## src/rtl/alu_4bit.sv

```systemverilog
// -----------------------------------------------------------------------------
// alu_4bit
//   Four-function 4-bit ALU with an 8-bit registered result. Used by the
//   vending-machine datapath for price/credit arithmetic and for the
//   "credit >= price" decision.
//
//   Operations, selected by {s1,s0}; operands are zero-extended to 8 bits:
//     00  add       result = a + b             (max 30, never overflows)
//     01  subtract  result = (a - b) mod 256   (wraps when a < b)
//     10  multiply  result = a * b             (max 225, fits in 8 bits)
//     11  compare   result = 8'h01 if a >= b, else 8'h00
//
// Ports:
//   clk           in   1  system clock, rising edge
//   reset         in   1  synchronous, active-high; highest priority
//   a, b          in   4  unsigned operands
//   s0, s1        in   1  operation select bits
//   alu_en        in   1  enable; when low the registered result is zero
//   result        out  8  registered result
//   result_valid  out  1  registered qualifier for result
//
// Valid semantics: result_valid is high for exactly the cycle in which
// result carries the output of an operation issued with alu_en=1 at the
// previous rising edge. There is no ready/backpressure: the consumer must
// take the value in that cycle. A new operation may be issued every cycle.
// -----------------------------------------------------------------------------
module alu_4bit (
  input  logic       clk,
  input  logic       reset,
  input  logic [3:0] a,
  input  logic [3:0] b,
  input  logic       s0,
  input  logic       s1,
  input  logic       alu_en,
  output logic [7:0] result,
  output logic       result_valid
);

  typedef enum logic [1:0] {
    OP_ADD = 2'b00,
    OP_SUB = 2'b01,
    OP_MUL = 2'b10,
    OP_CMP = 2'b11
  } alu_op_e;

  alu_op_e    op;
  logic [7:0] a_ext;
  logic [7:0] b_ext;
  logic [7:0] op_result;

  assign op    = alu_op_e'({s1, s0});
  assign a_ext = {4'h0, a};
  assign b_ext = {4'h0, b};

  always_comb begin
    op_result = 8'h00;
    unique case (op)
      OP_ADD: op_result = a_ext + b_ext;
      // 8-bit subtraction gives the two's-complement wrap directly.
      OP_SUB: op_result = a_ext - b_ext;
      OP_MUL: op_result = a_ext * b_ext;
      OP_CMP: op_result = (a >= b) ? 8'h01 : 8'h00;
      default: op_result = 8'h00;
    endcase
  end

  // Only registered values reach the outputs, so there is no
  // combinational path from any input to result/result_valid.
  always_ff @(posedge clk) begin
    if (reset) begin
      result       <= 8'h00;
      result_valid <= 1'b0;
    end else if (!alu_en) begin
      result       <= 8'h00;
      result_valid <= 1'b0;
    end else begin
      result       <= op_result;
      result_valid <= 1'b1;
    end
  end

endmodule

```

## config.mk

```make
export PLATFORM = asap7
export DESIGN_NAME = alu_4bit
export DESIGN_NICKNAME = d
export VERILOG_FILES = /design/src/rtl/alu_4bit.sv
export SDC_FILE = /design/constraint.sdc
export NUM_CORES = 1
export LEC_CHECK = 0
export BUFFER_PORTS_ARGS = -buffer_cell BUFx2_ASAP7_75t_R
export CORE_MARGIN = 1
export CORE_UTILIZATION = 45
export CORNER = WC
export DETAILED_ROUTE_END_ITERATION = 12
export GPL_TIMING_DRIVEN = 1
export PLACE_DENSITY = 0.67
export SLEW_MARGIN = 5
export SYNTH_ARGS = -nofsm -noshare
export SYNTH_HDL_FRONTEND = slang
export SYNTH_SLANG_ARGS = --single-unit
```

## constraint.sdc

```tcl
# times in ps, capacitances in fF
create_clock -name clk -period 1468 [get_ports clk]
set_input_delay 146.8 -clock clk [delete_from_list [all_inputs] [get_ports clk]]
set_output_delay 146.8 -clock clk [all_outputs]
set_load 1 [all_outputs]
```

==> results of run 1 <==
-- synthesized netlist by cell type (all sizes together) --
| cell type | number |
|---|---|
| AND2 | 21 |
| AND3 | 9 |
| OA211 | 3 |
| NOR2 | 3 |
| AOI22 | 1 |
| AO221 | 5 |
| AOI21 | 1 |
| AO22 | 2 |
| NAND2 | 10 |
| FA | 7 |
| XNOR2 | 13 |
| DFFHQN | 9 |
| OAI21 | 2 |
| BUF | 11 |
| OA21 | 4 |
| AO21 | 11 |
| INV | 24 |
| AO32 | 2 |
| MAJ | 4 |
| NAND3 | 1 |
| OAI22 | 2 |
| AND4 | 4 |
| OR2 | 3 |
| XOR2 | 3 |
-- registers in the layout, indices dropped and copies added (netlist names) --
name          count
result            8
result_valid      1
-- metal layers --
| layer | up-vias | share of wire, % | GRT usage (%) |
|---|---|---|---|
| M7 | - | 0 | 0 |
| M6 | 0 | 0 | 0 |
| M5 | 0 | 5.0 | 2.54 |
| M4 | 14 | 6.0 | 1.51 |
| M3 | 48 | 51 | 11.3 |
| M2 | 677 | 38 | 11.6 |
| M1 | 511 | - | - |
-- worst max-delay path, stage by stage --
cell and delay [ps]:
BUFx2 48, AND2x2 48, XNOR2x2 44, XNOR2x2 57
FAx1 126, INVx1 41, FAx1 52, XOR2x2 64
XNOR2x1 32, AO221x1 42, AND2x4 28
-- where the power goes --
group	internal, mW	total [mW]	switching (mW)	leakage [nW]
Combinational	0.00555	0.0112	0.00544	192
Sequential	0.00610	0.00620	0.0000699	23.9
Clock	0.00214	0.00390	0.00176	3.77
-- kinds of logic (layout without fill, tap and decap cells) --
kind of cell             after synthesis  after routing  synth area share (%)
XOR/XNOR                              16             16                  14.6
AND/OR/NAND/NOR                       51             51                  26.2
adder cells (fa/ha/maj)               11             11                  10.8
buffers and inverters                 35             49                  13.1
flip-flops                             9              9                  14.5
AO/OA/AOI/OAI                         33             33                  20.9
-- how the worst max path moves through the flow --
stage,start,end,slack (ps)
floorplan,b[1],result[4],770
global placement,b[1],result[4],725
detailed placement,b[1],result[4],710
CTS,b[1],result[4],774
global route,b[1],result[4],754
finish,b[1],result[4],773
-- area by class of cell --
class | count | area share [%]
clock buffers | 4 | 1.46
inverters | 24 | 5.26
multi-input cells | 111 | 65.7
flip-flops and latches | 9 | 13.2
well taps | 46 | 6.73
repair buffers | 21 | 7.68
==> summary.txt, run 1 <==
Synthesis
  • Post-synthesis cell count: 155
  • Register area share after synthesis: 14.5%
  • Top-area cell type share of the netlist area: 14.5%
  • Register bit total from synthesis: 9
  • Synth area leaders: DFFHQNx1 (15%), AND2x2 (9.2%), XNOR2x2 (8.0%), FAx1 (7.9%), INVx1 (5.8%)
  • Netlist cell types: 32
  • Cell area after synthesis: 18.1 sq um
  • Synthesized Nets: 175
  • Synth warn: 1
  • Mapped Avg Cell Area: 0.117 sq um
  • Area leader, netlist: DFFHQNx1

Clock tree
  • Cts repair resizes: 0
  • H-tree levels: 1
  • Maximum clock path buffer count: 2
  • CTS buffer count: 3
  • CTS tree: done
  • CTS sink count: 9
  • Root Buffer: BUFx2
  • Reg clk slew, reported paths: 25 ps
  • Hold_buf cts: 0
  • Post-CTS Setup Bufs: 0

Detailed routing
  • Final wirelength: 281 um
  • Vias per inst: 5.81
  • M3 WL post-DR: 142 um
  • Wl on M2: 107 um
  • Routed wl M4: 17 um
  • DR iter-0 viols: 17
  • DR vias: 1250
  • Drt wl/cell: 1.31 um
  • Drc violations: 0
  • Final ANT Viol Nets: 0
  • DR pass1 iterations: 4

Critical path
  • WS Path Type: in2reg
  • Required time worst endpoint: 1505 ps
  • Critical Path End Type: register
  • Max FO, Critical Path: 11
  • Startpoint Class: input port
  • Critical Path AT: 732 ps

Placement
  • DP HPWL: 244 um
  • Port Buffers: 21
  • Placed Cells: 211
  • Routability cong.: 0.473
  • Dpl ws: 710 ps
  • Area after DPL: 19.7 sq um

Floorplan
  • Cell Rows: 23
  • I/O pins: 22
  • DIE HEIGHT: 8.34 um
  • Initial core utilization: 46.5%
  • Die ar.: 69.6 sq um
  • Core area: 38.9 sq um
  • Die width: 8.34 um

Power and ir drop
  • Pwr dens: 1070 mW/mm^2
  • Leakage power: 219 nW
  • Total power: 21.3 uW
  • Worst IR Drop VDD: 0.000258 V

Layout
  • Storage element area: 2.62 sq um
  • Diodes inserted: 0
  • Final core area utilization: 51.3%
  • Synthesis-to-layout area growth: 10.2%
  • Most common cell after layout, fill and taps aside: BUFx2
  • Nets: 190
  • Share of cells above drive strength 1: 45.0%
  • Area of the multi-input gates: 13.1 sq um
  • Fillers: 201
  • Most frequent cells in the layout: BUFx2 (25), INVx1 (24), AND2x2 (19), AO21x1 (11), NAND2x1 (10)
  • Post-route cell area: 19.9 sq um
  • Finished Layout Cells: 215

STA
  • Setup WS post-layout: 773 ps
  • FMAX: 1.44 GHz
  • Worst Max-Slew Pin Slew: 280 ps
  • Post-route minimum period: 695 ps
  • Final period utilization: 47.3%
  • Final hold slack: 134 ps
  • RSZ-0062 raised after global routing: false
  • Final setup viols: 0
  • Slew headroom: 12.5%
  • Final Hold Fails: 0
  • Setup TNS: 0 ps
  • Max Slew Vio Count: 0

Global route
  • Grt ovf: 0
  • Pin count of the biggest net entering global routing: 13
  • Number of global-route vias before repair: 1230
  • First-pass GRT wire length: 503 um
  • Global-route usage over all layers: 5.52%

Min path
  • Min-delay src: alu_en
  • Class of the worst hold path: in2reg
  • Hold path depth: 2
  • Hold Path Sink: result_valid

Outcome
  • Outcome: completed

Run
  • Max-cap violation count: 0
No activity file was read; power rests on OpenSTA's default activity.
==> inputs of run 2 (changes only) <==
--- a/config.mk
+++ b/config.mk
@@ -11,7 +11,7 @@
 export CORNER = WC
 export DETAILED_ROUTE_END_ITERATION = 12
 export GPL_TIMING_DRIVEN = 1
-export PLACE_DENSITY = 0.67
+export PLACE_DENSITY = 0.7
 export SLEW_MARGIN = 5
 export SYNTH_ARGS = -nofsm -noshare
 export SYNTH_HDL_FRONTEND = slang
==> constraint.sdc (replaced) <==
# times in ps, capacitances in fF
create_clock -name clk -period 580 [get_ports clk]
set_input_delay 58 -clock clk [delete_from_list [all_inputs] [get_ports clk]]
set_output_delay 58 -clock clk [all_outputs]
set_load 1 [all_outputs]
==> summary.txt, run 2 (synthesized netlist as in run 1, its figures left out) <==
Outcome
  • Outcome: completed

Global route
  • Number of global-route vias before repair: 1285 (+4.5%)
  • First-pass GRT wire length: 530 um (+5.4%)
  • Pin count of the biggest net entering global routing: 12 (-1)
  • Grt ovf: 0 (unchanged)
  • Global-route usage over all layers: 5.79% (+0.27 points)

STA
  • Final Hold Fails: 0 (unchanged)
  • Setup TNS: 0 ps (unchanged)
  • Final setup viols: 0 (unchanged)
  • Post-route minimum period: 548 ps
  • Slew headroom: 52.2% (+40 points)
  • FMAX: 1.83 GHz
  • Max Slew Vio Count: 0 (unchanged)
  • RSZ-0062 raised after global routing: false
  • Final hold slack: 45.8 ps (-87.8 ps)
  • Final period utilization: 94.4%
  • Worst Max-Slew Pin Slew: 153 ps (-127 ps)

Floorplan
  • Die ar.: 69.6 sq um (unchanged)
  • Core area: 38.9 sq um (unchanged)
  • Cell Rows: 23 (unchanged)
  • I/O pins: 22 (unchanged)
  • Die width: 8.34 um (unchanged)
  • Initial core utilization: 46.5% (unchanged)
  • DIE HEIGHT: 8.34 um (unchanged)

Layout
  • Largest Register: result
  • Synthesis-to-layout area growth: 14.9%
  • Max FFs per register: 8 (unchanged)
  • Diodes inserted: 0 (unchanged)
  • Top Registers: result (8), result_valid (1)
  • Most common cell after layout, fill and taps aside: BUFx2
  • Finished Layout Cells: 225 (+4.7%)
  • Most frequent cells in the layout: BUFx2 (35), INVx1 (24), AND2x2 (17), AO21x1 (11), NAND2x1 (10)
  • Share of cells above drive strength 1: 48.0% (+3.1 points)
  • Nets: 200 (+5.3%)

Clock tree
  • Maximum clock path buffer count: 2 (unchanged)
  • H-tree levels: 1 (unchanged)
  • Reg clk slew, reported paths: 25 ps (about the same)
  • CTS sink count: 9 (unchanged)
  • Hold_buf cts: 0 (unchanged)
  • CTS buffer count: 3 (unchanged)
  • Post-CTS Setup Bufs: 0 (unchanged)
  • Cts repair resizes: 0 (unchanged)
  • Root Buffer: BUFx2
  • CTS tree: done

Detailed routing
  • Wl on M2: 104 um (-2.8%)
  • Drt wl/cell: 1.31 um (about the same)
  • Final wirelength: 294 um (+4.6%)
  • Drc violations: 0 (unchanged)
  • Final ANT Viol Nets: 0 (unchanged)
  • M3 WL post-DR: 159 um (+12%)
  • DR iter-0 viols: 14 (-3)
  • Vias per inst: 5.65 (-2.8%)
  • Routed wl M4: 22 um (+29%)
  • DR pass1 iterations: 5 (+1)
  • DR vias: 1271 (+1.7%)

Critical path
  • Critical Path End Type: register
  • Max FO, Critical Path: 5 (-6)
  • WS Path Type: in2reg
  • Crit-path max cell delay: 120 ps (-6 ps)
  • Slowest stage cell, crit path: FAx1
  • Critical Path AT: 585 ps (-147 ps)
  • Crit-path leading delay family: XOR/XNOR gates
  • WP buf/inv: 2 (unchanged)
  • Worst path cell trace: BUFx2 -> AND2x4 -> XNOR2x2 -> XNOR2x2 -> FAx1 -> INVx1 -> FAx1 -> XOR2x2 -> XNOR2x1 -> AO221x1 -> AND2x4
  • Startpoint Class: input port
  • Required time worst endpoint: 618 ps (-888 ps)

Power and ir drop
  • Pwr dens: 2650 mW/mm^2 (+150%)
  • Worst IR Drop VDD: 0.000677 V (+160%)
  • Leakage power: 232 nW (+5.6%)
  • Total power: 55.1 uW (+160%)

Placement
  • Placed Cells: 221 (+4.7%)
  • Port Buffers: 21 (unchanged)
  • DP HPWL: 267 um (+9.4%)
  • Routability cong.: 0.465 (-1.6%)

Min path
  • Class of the worst hold path: in2reg

Run
  • Max-cap violation count: 0 (unchanged)
==> run 2: cell types whose count changed in the layout (fill, tap and decap cells not counted), sizes merged <==
cell	delta
BUF	+10
==> run 2: power breakdown <==
part	leakage, nW	total (mW)	internal [mW]	switching, mW
clock	3.77	0.00994	0.00541	0.00453
combinational	204	0.0295	0.0151	0.0142
sequential	23.9	0.0156	0.0154	0.000176
==> run 2: final timing paths <==
path	start	endpoint	slack, ps	cells past startpoint
setup / recovery	b[1]	result[4]	32	11
hold / removal	alu_en	result_valid	46	2
==> run 2: metrics by stage <==
stage | instance area (sq um) | worst slack [ps] | util [%]
2_1_floorplan | 18.6 | -7.38 | -
3_3_place_gp | 20.5 | -16.8 | 52.7
3_5_place_dp | 20.5 | -30.6 | 52.7
4_1_cts | 20.8 | 35.3 | 53.4
5_1_grt | 20.8 | 16.7 | 53.4
6_report | 20.8 | 32.4 | 53.4
==> run 2: layout make-up <==
class | instances | area (sq um)
Sequential cell | 9 | 2.62
Clock buffer | 4 | 0.292
Multi-Input combinational cell | 111 | 13.2
Tap cell | 46 | 1.34
Timing Repair Buffer | 31 | 2.26
Inverter | 24 | 1.05
Fill cell | 226 | 18.1
==> run 2: per-layer routing <==
metal / vias up / track usage, % / part of all wire [%]
M7: - / 0 / 0
M6: 0 / 0 / 0
M5: 0 / 1.97 / 2.4
M4: 10 / 1.27 / 7.5
M3: 61 / 13.0 / 54
M2: 668 / 11.6 / 35
M1: 532 / - / -
==> inputs of run 3 (changes only) <==
==> constraint.sdc (replaced) <==
# times in ps, capacitances in fF
create_clock -name clk -period 442 [get_ports clk]
set_input_delay 44.2 -clock clk [delete_from_list [all_inputs] [get_ports clk]]
set_output_delay 44.2 -clock clk [all_outputs]
set_load 1 [all_outputs]
==> summary.txt, run 3 (synthesized netlist as in run 1, its figures left out) <==
STA
  • Final period utilization: 104%
  • Setup TNS: -35.3 ps (-35.3 ps)
  • Max Slew Vio Count: 0 (unchanged)
  • Post-route minimum period: 460 ps
  • Final hold slack: 32.5 ps (-13.3 ps)
  • Final setup viols: 2 (+2)
  • RSZ-0062 raised after global routing: true
  • Setup WS post-layout: -18.4 ps (-50.8 ps)
  • Final Hold Fails: 0 (unchanged)
  • FMAX: 2.17 GHz
  • Worst Max-Slew Pin Slew: 128 ps (-25.2 ps)
  • Slew headroom: 60.1% (+7.9 points)

Global route
  • Pin count of the biggest net entering global routing: 12 (unchanged)
  • Global-route usage over all layers: 5.83% (+0.042 points)
  • Number of global-route vias before repair: 1316 (+2.4%)
  • First-pass GRT wire length: 531 um (+0.19%)
  • Grt ovf: 0 (unchanged)

Layout
  • Finished Layout Cells: 245 (+8.9%)
  • Max FFs per register: 8 (unchanged)
  • Post-route cell area: 23.0 sq um (+11%)
  • Largest Register: result
  • Fillers: 216 (-4.4%)
  • Most frequent cells in the layout: BUFx2 (43), INVx1 (24), AND2x2 (17), AO21x1 (11)
  • Synthesis-to-layout area growth: 27.0%
  • Final core area utilization: 59.1% (+5.6 points)
  • Nets: 220 (+10%)
  • Most common cell after layout, fill and taps aside: BUFx2
  • Share of cells above drive strength 1: 54.8% (+6.7 points)
  • Diodes inserted: 0 (unchanged)
  • Top Registers: result (8), result_valid (1)

Critical path
  • Required time worst endpoint: 479 ps (-139 ps)
  • Startpoint Class: input port
  • WS Path Type: in2reg
  • Critical Path End Type: register
  • Crit-path max cell delay: 63 ps (-57 ps)
  • Worst path cell trace: BUFx12f -> AND2x4 -> XNOR2x2 -> XNOR2x2 -> FAx1 -> INVx1 -> FAx1 -> XOR2x2 -> XNOR2x1 -> AO221x1 -> AND2x4
  • WP buf/inv: 2 (unchanged)
  • Crit-path leading delay family: XOR/XNOR gates
  • Slowest stage cell, crit path: XOR2x2
  • Max FO, Critical Path: 3 (-2)
  • Critical path depth in cells: 11 (unchanged)
  • Critical Path AT: 497 ps (-88 ps)

Floorplan
  • Die ar.: 69.6 sq um (unchanged)
  • Initial core utilization: 46.5% (unchanged)
  • Die width: 8.34 um (unchanged)
  • Cell Rows: 23 (unchanged)
  • DIE HEIGHT: 8.34 um (unchanged)
  • I/O pins: 22 (unchanged)
  • Core area: 38.9 sq um (unchanged)

Placement
  • Area after DPL: 22.0 sq um (+7.3%)
  • DP HPWL: 276 um (+3.3%)
  • Placed Cells: 240 (+8.6%)
  • Routability cong.: 0.469 (+0.73%)
  • Dpl ws: -93.7 ps (-63.0 ps)
  • Port Buffers: 21 (unchanged)

Run
  • Max-cap violation count: 0 (unchanged)

Clock tree
  • Maximum clock path buffer count: 2 (unchanged)
  • CTS tree: done
  • CTS buffer count: 3 (unchanged)
  • Reg clk slew, reported paths: 25 ps (about the same)
  • CTS sink count: 9 (unchanged)
  • H-tree levels: 1 (unchanged)
  • Root Buffer: BUFx2

Outcome
  • Failing checks: negative setup slack
  • Outcome: finished, violations left

Detailed routing
  • DR iter-0 viols: 32 (+18)
  • Drt wl/cell: 1.27 um (-2.5%)
  • DR pass1 iterations: 2 (-3)
  • Final ANT Viol Nets: 0 (unchanged)
  • Drc violations: 0 (unchanged)
  • DR vias: 1343 (+5.7%)
  • Vias per inst: 5.48 (-3.0%)
  • Final wirelength: 312 um (+6.1%)

Min path
  • Hold path depth: 2 (unchanged)
  • Class of the worst hold path: in2reg

Power and ir drop
  • Total power: 76.8 uW (+39%)
  • Worst IR Drop VDD: 0.000974 V (+44%)
  • Pwr dens: 3340 mW/mm^2 (+26%)
  • Leakage power: 273 nW (+18%)
run 3: layer usage:
layer | vias up | routed length (um) | track usage [%]
M6 | 0 | 0 | 0
M1 | 573 | - | -
M5 | 0 | 7 | 1.52
M7 | - | 0 | 0
M2 | 713 | 117 | 11.8
M3 | 46 | 169 | 13.5
M4 | 11 | 18 | 1.21
run 3: worst paths after layout:
check	start	slack (ps)	to
worst max-delay path	b[1]	-18	result[4]
worst min-delay path	alu_en	32	result_valid
run 3: repair_timing:
item                       CTS  global route
gates resized for setup     13             5
setup buffers                1             0
setup endpoints to repair    5             5
pin swaps                   10             3
hold buffers                 0             0
gates cloned                 0             0
run 3: power breakdown:
part	total, mW	leakage (nW)	internal [mW]	switching (mW)
combinational	0.0433	246	0.0234	0.0197
clock	0.0129	3.77	0.00709	0.00585
sequential	0.0205	23.9	0.0203	0.000241
run 3: layout make-up:
| cell class | count | area (sq um) | share of cell area (%) |
|---|---|---|---|
| clock buffer | 4 | 0.292 | 1.27 |
| sequential | 9 | 2.62 | 11.4 |
| tap | 46 | 1.34 | 5.84 |
| multi-input combinational | 111 | 13.4 | 58.3 |
| timing repair buffer | 51 | 4.27 | 18.6 |
| inverter | 24 | 1.05 | 4.57 |
